--- src/rtl/mem_port_arbiter.sv ---
// mem_port_arbiter: shares one byte-addressed RAM between instruction fetch (IF) and data (D) ports.
// Sequences the enable/MOC handshake, aligns byte data and flags misaligned, out-of-range or timed-out accesses.
// Optional feature: define ROUND_ROBIN_EN to alternate grants on simultaneous requests
// (default build: fixed D-over-IF priority).
module mem_port_arbiter #(
  parameter int unsigned MEM_BYTES   = 512,
  parameter int unsigned TIMEOUT     = 64,
  parameter int unsigned SYNC_STAGES = 2
) (
  input  logic        clk,
  input  logic        rst_n,
  input  logic        if_req_i,
  input  logic [31:0] if_addr_i,
  output logic [31:0] if_rdata_o,
  output logic        if_ack_o,
  input  logic        d_req_i,
  input  logic        d_rw_i,
  input  logic        d_byte_i,
  input  logic [31:0] d_addr_i,
  input  logic [31:0] d_wdata_i,
  output logic [31:0] d_rdata_o,
  output logic        d_ack_o,
  output logic        err_o,
  output logic        mem_en_o,
  output logic        mem_rw_o,
  output logic        mem_byte_o,
  output logic [31:0] mem_addr_o,
  output logic [31:0] mem_wdata_o,
  input  logic [31:0] mem_rdata_i,
  input  logic        mem_moc_i
);

  localparam int unsigned CNT_W = $clog2(TIMEOUT + 1);

  typedef enum logic [2:0] {IDLE, SETUP, STROBE, BUSY, RESP} state_t;

  state_t                 state_q, state_d;
  logic                   owner_q, owner_d;   // 1 = D port owns the current access
  logic                   rw_q, rw_d;
  logic                   byte_q, byte_d;
  logic                   en_q, en_d;
  logic                   if_ack_q, if_ack_d;
  logic                   d_ack_q, d_ack_d;
  logic                   err_q, err_d;
  logic [31:0]            addr_q, addr_d;
  logic [31:0]            wdata_q, wdata_d;
  logic [31:0]            rdata_q, rdata_d;
  logic [CNT_W-1:0]       cnt_q, cnt_d;
  logic [SYNC_STAGES-1:0] moc_sync_q;
  logic                   moc_s;

  logic                   grant_c;
  logic                   pick_c;             // 1 = grant goes to D
  logic                   sel_byte_c;
  logic [31:0]            sel_addr_c;
  logic [32:0]            last_byte_c;
  logic                   bad_c;

  assign moc_s = moc_sync_q[SYNC_STAGES-1];

  // MOC synchronizer; idles high so a reset RAM reads as "done"
  always_ff @(posedge clk or negedge rst_n) begin
    if (!rst_n) moc_sync_q <= '1;
    else        moc_sync_q <= {moc_sync_q[SYNC_STAGES-2:0], mem_moc_i};
  end

`ifdef ROUND_ROBIN_EN
  logic last_q;  // 1 = D was served last

  // Remember who won the most recent grant
  always_ff @(posedge clk or negedge rst_n) begin
    if (!rst_n)       last_q <= 1'b0;
    else if (grant_c) last_q <= pick_c;
  end

  // Ties go to the requester not served last
  always_comb begin
    pick_c = d_req_i;
    if (d_req_i && if_req_i) pick_c = ~last_q;
  end
`else
  // Fixed priority: D always wins
  always_comb begin
    pick_c = d_req_i;
  end
`endif

  // Grant selection and access legality check on the winner's fields
  always_comb begin
    grant_c     = (state_q == IDLE) && (d_req_i || if_req_i);
    sel_byte_c  = pick_c ? d_byte_i : 1'b0;
    sel_addr_c  = pick_c ? d_addr_i : if_addr_i;
    last_byte_c = {1'b0, sel_addr_c} + (sel_byte_c ? 33'd0 : 33'd3);
    bad_c       = (!sel_byte_c && (sel_addr_c[1:0] != 2'b00)) ||
                  (last_byte_c >= 33'(MEM_BYTES));
  end

  // State and registered outputs
  always_ff @(posedge clk or negedge rst_n) begin
    if (!rst_n) begin
      state_q  <= IDLE;
      owner_q  <= 1'b0;
      rw_q     <= 1'b0;
      byte_q   <= 1'b0;
      en_q     <= 1'b0;
      if_ack_q <= 1'b0;
      d_ack_q  <= 1'b0;
      err_q    <= 1'b0;
      addr_q   <= '0;
      wdata_q  <= '0;
      rdata_q  <= '0;
      cnt_q    <= '0;
    end else begin
      state_q  <= state_d;
      owner_q  <= owner_d;
      rw_q     <= rw_d;
      byte_q   <= byte_d;
      en_q     <= en_d;
      if_ack_q <= if_ack_d;
      d_ack_q  <= d_ack_d;
      err_q    <= err_d;
      addr_q   <= addr_d;
      wdata_q  <= wdata_d;
      rdata_q  <= rdata_d;
      cnt_q    <= cnt_d;
    end
  end

  // Next-state and next-output logic for the access sequencer
  always_comb begin
    state_d  = state_q;
    owner_d  = owner_q;
    rw_d     = rw_q;
    byte_d   = byte_q;
    addr_d   = addr_q;
    wdata_d  = wdata_q;
    rdata_d  = rdata_q;
    cnt_d    = cnt_q;
    en_d     = 1'b0;
    err_d    = 1'b0;
    if_ack_d = 1'b0;
    d_ack_d  = 1'b0;

    unique case (state_q)
      IDLE: begin
        if (grant_c) begin
          owner_d = pick_c;
          rw_d    = pick_c ? d_rw_i : 1'b0;
          byte_d  = sel_byte_c;
          addr_d  = sel_addr_c;
          wdata_d = !pick_c ? 32'd0 :
                    d_byte_i ? {d_wdata_i[7:0], 24'd0} : d_wdata_i;
          rdata_d = '0;
          if (bad_c) begin
            state_d = RESP;
            err_d   = 1'b1;
          end else begin
            state_d = SETUP;
          end
        end
      end
      SETUP: begin
        state_d = STROBE;
        en_d    = 1'b1;
        cnt_d   = '0;
      end
      STROBE: begin
        en_d = 1'b1;
        if (!moc_s) begin
          state_d = BUSY;
          cnt_d   = '0;
        end else if (cnt_q == CNT_W'(TIMEOUT - 1)) begin
          state_d = RESP;
          err_d   = 1'b1;
          en_d    = 1'b0;
        end else begin
          cnt_d = cnt_q + CNT_W'(1);
        end
      end
      BUSY: begin
        en_d = 1'b1;
        if (moc_s) begin
          state_d = RESP;
          en_d    = 1'b0;
          rdata_d = byte_q ? {24'd0, mem_rdata_i[31:24]} : mem_rdata_i;
        end else if (cnt_q == CNT_W'(TIMEOUT - 1)) begin
          state_d = RESP;
          err_d   = 1'b1;
          en_d    = 1'b0;
        end else begin
          cnt_d = cnt_q + CNT_W'(1);
        end
      end
      RESP: begin
        state_d = IDLE;
      end
      default: begin
        state_d = IDLE;
      end
    endcase

    // Exactly one ack accompanies the RESP cycle
    if (state_d == RESP) begin
      if_ack_d = ~owner_d;
      d_ack_d  = owner_d;
    end
  end

  assign if_rdata_o  = rdata_q;
  assign d_rdata_o   = rdata_q;
  assign if_ack_o    = if_ack_q;
  assign d_ack_o     = d_ack_q;
  assign err_o       = err_q;
  assign mem_en_o    = en_q;
  assign mem_rw_o    = rw_q;
  assign mem_byte_o  = byte_q;
  assign mem_addr_o  = addr_q;
  assign mem_wdata_o = wdata_q;

endmodule

--- config.mk ---
export PLATFORM = asap7
export DESIGN_NAME = mem_port_arbiter
export DESIGN_NICKNAME = d
export VERILOG_FILES = /design/src/rtl/mem_port_arbiter.sv
export SDC_FILE = /design/constraint.sdc
export NUM_CORES = 1
export LEC_CHECK = 0
export BUFFER_PORTS_ARGS = -buffer_cell BUFx2_ASAP7_75t_R
export CAP_MARGIN = 20
export CELL_PAD_IN_SITES_DETAIL_PLACEMENT = 0
export CELL_PAD_IN_SITES_GLOBAL_PLACEMENT = 1
export CORE_ASPECT_RATIO = 1.4
export CORE_MARGIN = 1
export CORE_UTILIZATION = 43
export CORNER = BC
export CTS_CLUSTER_SIZE = 40
export DETAILED_ROUTE_END_ITERATION = 12
export GPL_TIMING_DRIVEN = 0
export HOLD_SLACK_MARGIN = 12.0
export PLACE_DENSITY_LB_ADDON = 0.1
export SLEW_MARGIN = 25
export SYNTH_ARGS = -nofsm -noshare
export SYNTH_HDL_FRONTEND = slang
export SYNTH_SLANG_ARGS = --single-unit
--- constraint.sdc ---
# times in ps, capacitances in fF
create_clock -name clk -period 445 [get_ports clk]
set_clock_uncertainty 5 [all_clocks]
set_input_delay 66.75 -clock clk [delete_from_list [all_inputs] [get_ports clk]]
set_output_delay 66.75 -clock clk [all_outputs]
set_load 5 [all_outputs]
* After elaboration in Yosys (flattened, before gate mapping)
Index checks and enable logic that the tools add are counted.
** Operators by class
- Add/sub/neg operators :: 2
- Multipliers :: 0
- Divide/modulo/power cells :: 0
- $lt $le $gt $ge :: 1
- Eq/ne operators :: 8
- Shift operators :: 0
- Muxes and demuxes :: 34
- Bitwise operators :: 1
- Reduce and logical (&&, ||, !) cells :: 12
** Operators by type and width (number)
- two-way mux 32 bit :: 6
- case mux 32 bit (2 select lines) :: 1
- adder 32 x 2 -> 33 bit :: 1
- greater-or-equal comparator 33 x 10 -> 1 bit, second input constant :: 1
- two-way mux 7 bit :: 3
- case mux 7 bit (3 select lines) :: 1
- two-way mux 3 bit :: 5
- two-way mux 1 bit :: 14
- case mux 3 bit (4 select lines) :: 1
- adder 7 x 1 -> 7 bit, second input constant :: 1
- equality test 7 x 6 -> 1 bit, second input constant :: 1
- equality test 3 x 2 -> 1 bit, second input constant :: 2
- != test 2 bit, second input constant :: 3
- case mux 1 bit (3 select lines) :: 2
- AND reduction 2 bit :: 2
- nonzero test 2 bit :: 2
- equality test 3 x 1 -> 1 bit, second input constant :: 1
- equality test 3 bit, second input constant :: 1
- logical NOT 3 bit :: 1
- AND reduction 3 bit :: 1
- nonzero test 3 bit :: 1
- logical AND 1 bit :: 2
- logical OR 1 bit :: 2
- two-way mux 2 bit :: 1
- 2 further kinds :: 2
** Storage, ports and cells
- Register bits :: 115
- Bits in latches :: 0
- RAM bits :: 0
- ROM bits :: 0
- Input port bits :: 135
- Output and inout bits :: 134
- Logic and storage cells :: 71
- Memories :: 0

* Longest topological paths before layout
Gate-level depths: netlist of the first run.
- Depth in word-level cells :: 10
- Gate-level depth with buffers :: 10
- Gate-level depth less buffers :: 8

* Worst setup path after synthesis of the first run
Ideal clock, no wire load.
- Path type :: input-to-reg
- Start point :: input d_req_i
- End point :: register d_ack_q, in the netlist d_ack_o
- Setup time :: 5.9 ps
- Arrival time :: 297.6 ps
- Slack :: 136.5 ps
- Stages on the path :: 9
- Path buffers :: 1
- Path through :: BUFx6f > AND4x1 > AO31x2 > AND3x1 > AND5x1 > XOR2x2 > OR4x1 > OR5x1 > OA211x2
** Between the ends
- Word-level cells in the longest chain between the ends :: 10
- Elaborated cells on any way between the ends :: 18
- Classes of those cells :: add/sub: 1; order compare: 1; eq/ne: 1; mux: 9; reduce/logical: 6
** Ends and longest elaborated chain
- from (decl) :: RTL line 16 : input logic d_req_i,
- two-way mux 1 bit :: RTL line 91 : sel_byte_c = pick_c ? d_byte_i : 1'b0;
- two-way mux 2 bit :: RTL line 93 : last_byte_c = {1'b0, sel_addr_c} + (sel_byte_c ? 33'd0 : 33'd3);
- adder 32 x 2 -> 33 bit :: RTL line 93
- greater-or-equal comparator 33 x 10 -> 1 bit :: RTL line 95 : (last_byte_c >= 33'(MEM_BYTES));
- logical OR 1 bit :: RTL line 94 : bad_c = (!sel_byte_c && (sel_addr_c[1:0] != 2'b00)) ||
- two-way mux 3 bit :: RTL line 154 : if (bad_c) begin
- two-way mux 3 bit :: RTL line 146 : if (grant_c) begin
- case mux 3 bit (4 select lines) :: RTL line 144 : unique case (state_q)
- equality test 3 bit :: RTL line 203 : if (state_d == RESP) begin
- two-way mux 1 bit * :: RTL line 203
- via d_ack_d :: RTL line 43 : logic d_ack_q, d_ack_d;
- to (signal assigned) :: RTL line 120 : d_ack_q <= d_ack_d;
- to (decl) :: RTL line 43
Mark *: on every way through the listed nets, which the timed path passes. The rest lies on a longest branch.
A chain may end at the register's enable or synchronous reset.

* Worst setup path in the final report of the first run
Same ends and word-level chain as after synthesis.

==> run summary, run 1 <==
status = completed
largest family of logic cells by synthesized area = simple AND/OR/NAND/NOR gates
post-cts sizing count = 0
CP Class = input port to register
fin crit period = 301.0 ps
total number of vias = 8403
drt pass-1 iters = 4
Worst Hold Path EP = mem_wdata_o[27]
top cells by area, synth = DFFASRHQNx1 (44%), AO21x1 (9.2%), AND3x1 (7.8%)
final hold vios = 0
antenna viol nets, final = 0
wire length per cell = 2.024 microns
slew margin rel. = 74.46%
Clock Tree Root = BUFx4
post-synthesis simple-gate area fraction = 21.72%
average cell area after synthesis = 0.1297 sq um
HPWL Detailed = 2124 microns
final cycle utilization of the critical path = 67.65%
routed vias/inst = 6.439
Hold Crit Class = input port to register
M2 WL = 896 microns
routability congestion estimate = 0.5873
Layout Nets = 1297
reg2reg setup slack = 201 ps
Die Wd = 14.75 microns
Max Slew Vio Count = 0
Worst-Margin Slew = 81.72 ps
Post-CTS Setup Inserts = 0
mapped cell area = 97.92 sq um
Clock Path Buffers = 2
crit path launch = d_req_i
total core area = 222.7 sq um
Yosys warning count = 1
Yosys reg bits = 114
row cnt = 65
Routed WL = 2641 microns
Peak VDD IR = 2.995 mV
hold_ws = 14.95 ps
RSZ-0062 raised after global routing = no
r2r worst-path depth = 9
vias in the first global route = 7889
crit path max fanout = 10
Required @ worst endpoint = 492 ps
post-route setup TNS = 0 ps
fill cell count = 1384
Initial Utilization = 43.97%
Critical R2R Launch = state_q[0]
DRT iter0 DRCs = 243
Yosys top cell by area = DFFASRHQNx1
XOR/XNOR Fraction of Synth Area = 2.814%
Die Ht = 19.85 microns
Sink Count = 114
# port buffers = 268
total track usage = 10.97%
Die Footprint = 292.9 sq um
proportion of layout cells with a drive suffix above 1 = 44.51%
nature of the critical path endpoint = register
DR WL M4 = 307 microns
largest net degree at the start of global routing = 33
DRC = 0
hold path depth = 2
Hold Startpoint = d_wdata_i[3]
capturing point of the worst reg2reg path = d_rdata_o[29]
gr ovfl total = 0
# IOs = 269
Area Growth Syn to Fin = 35.99%
complex-gate fraction of the synthesized area = 19.94%
first-pass GRT wire length = 3990 microns
leakage power = 72.43 nW
H-tree depth = 4
Fmax achieved = 3.322 GHz
post-synthesis cell type count = 35
Seq/Total Area, Yosys = 44.13%
Worst-path clk slew = 10 ps
top cell type's share of synthesized area = 44.13%
startpoint type of the worst setup path = input port
worst skew pair latency = 61 ps
Mapped Cells = 755
n_diodes = 0
total of max-cap violations = 0
CTS Hold Bufs = 3
setup violators final = 0
post-synthesis adder-cell area fraction = 0%
CTS tree = done
WP data arrival = 348 ps
Pwr Density = 8857 mW/mm^2
Num CTS Buffers = 17
DR WL M3 = 1238 microns
## kinds of logic (layout without fill, tap and decap cells)
kind of cell,count (synthesis),in the layout
buffers and inverters,200,507
xor gates and xnor gates,17,17
other,1,114
and+or+nand+nor,230,230
AOI/OAI and AO/OA,193,193
DFF,114,114
## report_power, final
group,internal [mW],switching [mW],total [mW]
Sequential,0.320,0.0133,0.334
Combinational,0.142,0.200,0.343
Clock,0.337,0.167,0.503
## critical path: stages
cell and delay [ps]:
BUFx2 18, BUFx6f 19, AND4x1 22, AO31x2 30, AND3x1 34, AND5x1 34, XOR2x2 20, OR4x1 25
OR5x1 45, OA211x2 27
## sequential cells by signal (all words and copies together) (netlist names)
name,count
state_q,2
err_o,1
moc_sync_q,2
mem_addr_o,32
if_ack_o,1
mem_en_o,1
cnt_q,7
mem_byte_o,1
mem_rw_o,1
mem_wdata_o,32
owner_q,1
d_rdata_o,32
d_ack_o,1
## worst max path at each step
stage	endpoint	slack (ps)	depth (start not counted)
6_report	d_ack_o	144	10
5_1_grt	d_ack_o	146	10
4_1_cts	d_ack_o	151	10
3_5_place_dp	d_ack_o	90	10
3_3_place_gp	d_ack_o	91	10
2_1_floorplan	d_ack_o	136	9
## area by class of cell
class                   instances  area (sq um)  area share [%]
plain buffers                  72         5.497           4.128
tie cells                     114         4.986           3.745
well taps                     130         3.791           2.847
inverters                     128         5.613           4.215
clock buffers                  28         5.336           4.007
flip-flops and latches        114         43.22           32.45
repair buffers                275         20.81           15.62
multi-input cells             440         43.55           32.71
clock inverters                 4        0.3645          0.2737
## stage by stage
step           cell area, sq um  cells  util (%)  setup slack [ps]  power, mW
2_1_floorplan             102.9    868         -             136.5     0.5721
3_3_place_gp              126.2   1266     56.66             90.84     0.6777
3_5_place_dp              127.2   1269     57.10             89.70     0.6815
4_1_cts                   133.1   1304     59.76             150.6      1.185
5_1_grt                   133.2   1305     59.79             145.6      1.214
6_report                  133.2   1305     59.79             144.0      1.179
## cell usage in the layout, fill, tap and decap left out, types with 3 or more instances in the layout
cell	count
AO221x1	8
AND2x2	51
OR4x1	5
BUFx6f	3
BUFx10	16
OA21x2	35
OAI21x1	9
AND3x1	87
NAND3x1	3
AND4x1	11
OA211x2	12
BUFx12	6
XNOR2x2	3
OR3x1	7
NOR2x1	5
TIEHIx1	114
OR5x1	5
BUFx2	341
AOI21x1	14
DFFASRHQNx1	114
BUFx16f	3
AO21x1	103
AO32x1	8
AND5x1	9
INVx1	127
BUFx3	3
XOR2x2	12
NAND2x1	19
OR2x2	25
## cells in the mapped netlist (all sizes together)
master       n
OR4          5
AO21       103
AO33         1
AND5        10
AO32         8
AND4        11
OA211       12
NOR2         5
XNOR2        5
OR3          7
AOI21       14
AOI22        1
AO31         1
OR5          5
AND2        51
OA21        35
TIEHI        1
NAND2       19
AND3        88
OR2         25
INV        128
DFFASRHQN  114
AO221        8
AO211        1
OAI21        9
BUF         72
NOR3         1
XOR2        12
NAND3        3
## per-layer routing
metal  global-route usage [%]  vias up
M4                      3.971      174
M1                          -     3190
M5                      5.341        2
M6                          0        0
M3                      21.42      585
M7                          0        -
M2                      23.40     4452
Note: power is estimated with default switching activity, not from simulation.
==> run 2, diff against run 1 <==
--- a/config.mk
+++ b/config.mk
@@ -5,13 +5,14 @@
 export SDC_FILE = /design/constraint.sdc
 export NUM_CORES = 1
 export LEC_CHECK = 0
+export ABC_AREA = 1
 export BUFFER_PORTS_ARGS = -buffer_cell BUFx2_ASAP7_75t_R
 export CAP_MARGIN = 20
 export CELL_PAD_IN_SITES_DETAIL_PLACEMENT = 0
 export CELL_PAD_IN_SITES_GLOBAL_PLACEMENT = 1
 export CORE_ASPECT_RATIO = 1.4
 export CORE_MARGIN = 1
-export CORE_UTILIZATION = 43
+export CORE_UTILIZATION = 40
 export CORNER = BC
 export CTS_CLUSTER_SIZE = 40
 export DETAILED_ROUTE_END_ITERATION = 12
==> constraint.sdc (replaced) <==
# times in ps, capacitances in fF
create_clock -name clk -period 300 [get_ports clk]
set_clock_uncertainty 5 [all_clocks]
set_input_delay 45 -clock clk [delete_from_list [all_inputs] [get_ports clk]]
set_output_delay 45 -clock clk [all_outputs]
set_load 5 [all_outputs]
==> run 2 against run 1 <==
Net effect:
- register-to-register slack got worse by 160 ps
- global-route usage shrank 0.58 points
- critical path type is now register to register
- sequential share of layout area fell by 4.8 points
- utilization shrank 2.2 points
- largest power group unchanged
- worst hold slack worse by 0.24 ps
- clock-buffer cell count is 9 lower
- cell count rose by 23%
- sequential power increased by 52%
- via count rose by 9.1%
==> run summary, run 2 <==
crit path launch = state_q[2]
Final Util = 57.64%
proportion of layout cells with a drive suffix above 1 = 43.22%
antenna viol nets, final = 0
most frequent cells in the layout = BUFx2 (492), INVx1 (165), DFFASRHQNx1 (114), TIEHIx1 (114), NAND2x1 (103)
Fmax achieved = 3.878 GHz
Worst-path clk slew = 13 ps
XOR/XNOR Fraction of Synth Area = 1.798%
top cell type's share of synthesized area = 39.48%
post-synthesis cell type count = 33
slew margin rel. = 59.21%
Post-CTS Setup Inserts = 0
Yosys top cell by area = DFFASRHQNx1
Async SR Flop Fraction = 100.0%
total track usage = 10.39%
HPWL Detailed = 2342 microns
# IOs = 269
routing usage on M2 = 20.94%
CTS Hold Bufs = 164
largest family of logic cells by synthesized area = simple AND/OR/NAND/NOR gates
DRT iter0 DRCs = 135
wire length per cell = 1.827 microns
Sink Count = 114
CTS tree = done
post-synthesis adder-cell area fraction = 0%
Pwr Density = 11570 mW/mm^2
Required @ worst endpoint = 342 ps
Seq/Total Area, Yosys = 39.48%
Peak VDD IR = 3.643 mV
commonest non-fill, non-tap cell in the layout = BUFx2
startpoint type of the worst setup path = register
nature of the critical path endpoint = register
Num CTS Buffers = 17
largest net degree at the start of global routing = 44
DRC = 0
WP data arrival = 300 ps
worst skew pair latency = 62 ps
post-cts sizing count = 0
Worst-Margin Slew = 130.5 ps
row cnt = 72
total of max-cap violations = 0
reg2reg setup slack = 42 ps
Layout Nets = 1582
# port buffers = 267
M4 usage = 3.340%
routed vias/inst = 5.718
final hold vios = 0
crit path max fanout = 10
leakage power = 83.21 nW
vias in the first global route = 8757
Max Slew Vio Count = 0
r2r worst-path depth = 9
Critical R2R Launch = state_q[2]
H-tree depth = 4
Die Wd = 15.98 microns
Mapped Cells = 879
complex-gate fraction of the synthesized area = 15.15%
routability congestion estimate = 0.5710
Yosys reg bits = 114
fin crit period = 257.9 ps
Clock Tree Root = BUFx4
n_diodes = 0
Hold Crit Class = input port to register
Initial Utilization = 40.41%
drt pass-1 iters = 4
Post-synth top flop = DFFASRHQNx1
Yosys warning count = 1
post-synthesis simple-gate area fraction = 31.28%
first-pass GRT wire length = 4527 microns
total number of vias = 9171
total core area = 270.8 sq um
CP Class = register to register
Die Footprint = 344.7 sq um
M3 usage = 23.36%
top-count cell post-synth = INVx1
capturing point of the worst reg2reg path = d_rdata_o[19]
gr ovfl total = 0
status = completed
top cells by area, synth = DFFASRHQNx1 (39%), NAND2x1 (8.2%), NOR2x1 (7.7%)
CP Capture Point = d_rdata_o[19]
mapped cell area = 109.5 sq um
average cell area after synthesis = 0.1245 sq um
Synth top cells by count = INVx1 (165), DFFASRHQNx1 (114), NAND2x1 (103)
RSZ-0062 raised after global routing = no
hold_ws = 14.71 ps
Top Usage Layer GRT = M3
Routed WL = 2931 microns
Area Growth Syn to Fin = 42.63%
final cycle utilization of the critical path = 85.96%
Die Ht = 21.57 microns
setup violators final = 0
Clock Path Buffers = 2
-- run 2: area by class of cell --
class | count | area (sq um)
plain buffers | 68 | 5.905
tie cells | 114 | 4.986
repair buffers | 436 | 32.29
fillers | 1668 | 114.7
multi-input cells | 527 | 52.78
flip-flops and latches | 114 | 43.22
clock buffers | 19 | 3.835
clock inverters | 13 | 1.385
inverters | 169 | 7.509
well taps | 144 | 4.199
-- run 2: metrics by stage --
stage                     setup slack, ps  setup TNS [ps]  power (mW)  instance area (sq um)  instances
after floorplan                     13.24               0      0.9182                  114.4        992
after global placement             -13.47          -49.98       1.092                  138.1       1403
after detailed placement           -13.04          -48.58       1.095                  138.7       1405
after CTS                           42.15               0       1.819                  155.9       1601
after global routing                31.25               0       1.864                  156.1       1604
final                               42.11               0       1.807                  156.1       1604
-- run 2: routing by layer --
metal / wire length, microns / up-vias
M7: 0 / -
M6: 0 / 0
M5: 117 / 0
M4: 227 / 129
M3: 1538 / 465
M2: 1047 / 4868
M1: - / 3709
-- run 2: how the worst min path moves through the flow --
stage	start	endpoint	slack (ps)	depth (start not counted)
after floorplan	rst_n	moc_sync_q[0]	14	0
after global placement	moc_sync_q[0]	moc_sync_q[1]	26	1
after detailed placement	moc_sync_q[0]	moc_sync_q[1]	26	1
after CTS	if_addr_i[9]	mem_addr_o[9]	12	4
after global routing	d_addr_i[0]	mem_addr_o[0]	13	4
final	if_addr_i[18]	mem_addr_o[18]	15	4
-- run 2: power breakdown --
group          total [mW]  leakage (nW)  internal (mW)  switching [mW]
clock               0.668          4.56          0.387           0.281
sequential          0.509          12.1          0.475          0.0342
combinational       0.630          66.5          0.251           0.379
-- run 2: critical path, stage by stage (launching register included) --
cell,delay (ps)
DFFASRHQNx1,53
AND3x1,28
AND2x2,18
AO21x1,12
BUFx2,20
NOR2x1,21
INVx1,22
BUFx2,29
AND3x1,22
AO21x1,12
-- run 2: cells by family after synthesis --
logic type / after synthesis
xor+xnor: 12
other cells: 1
simple gates: 352
buf+inv: 237
flops: 114
compound gates: 163
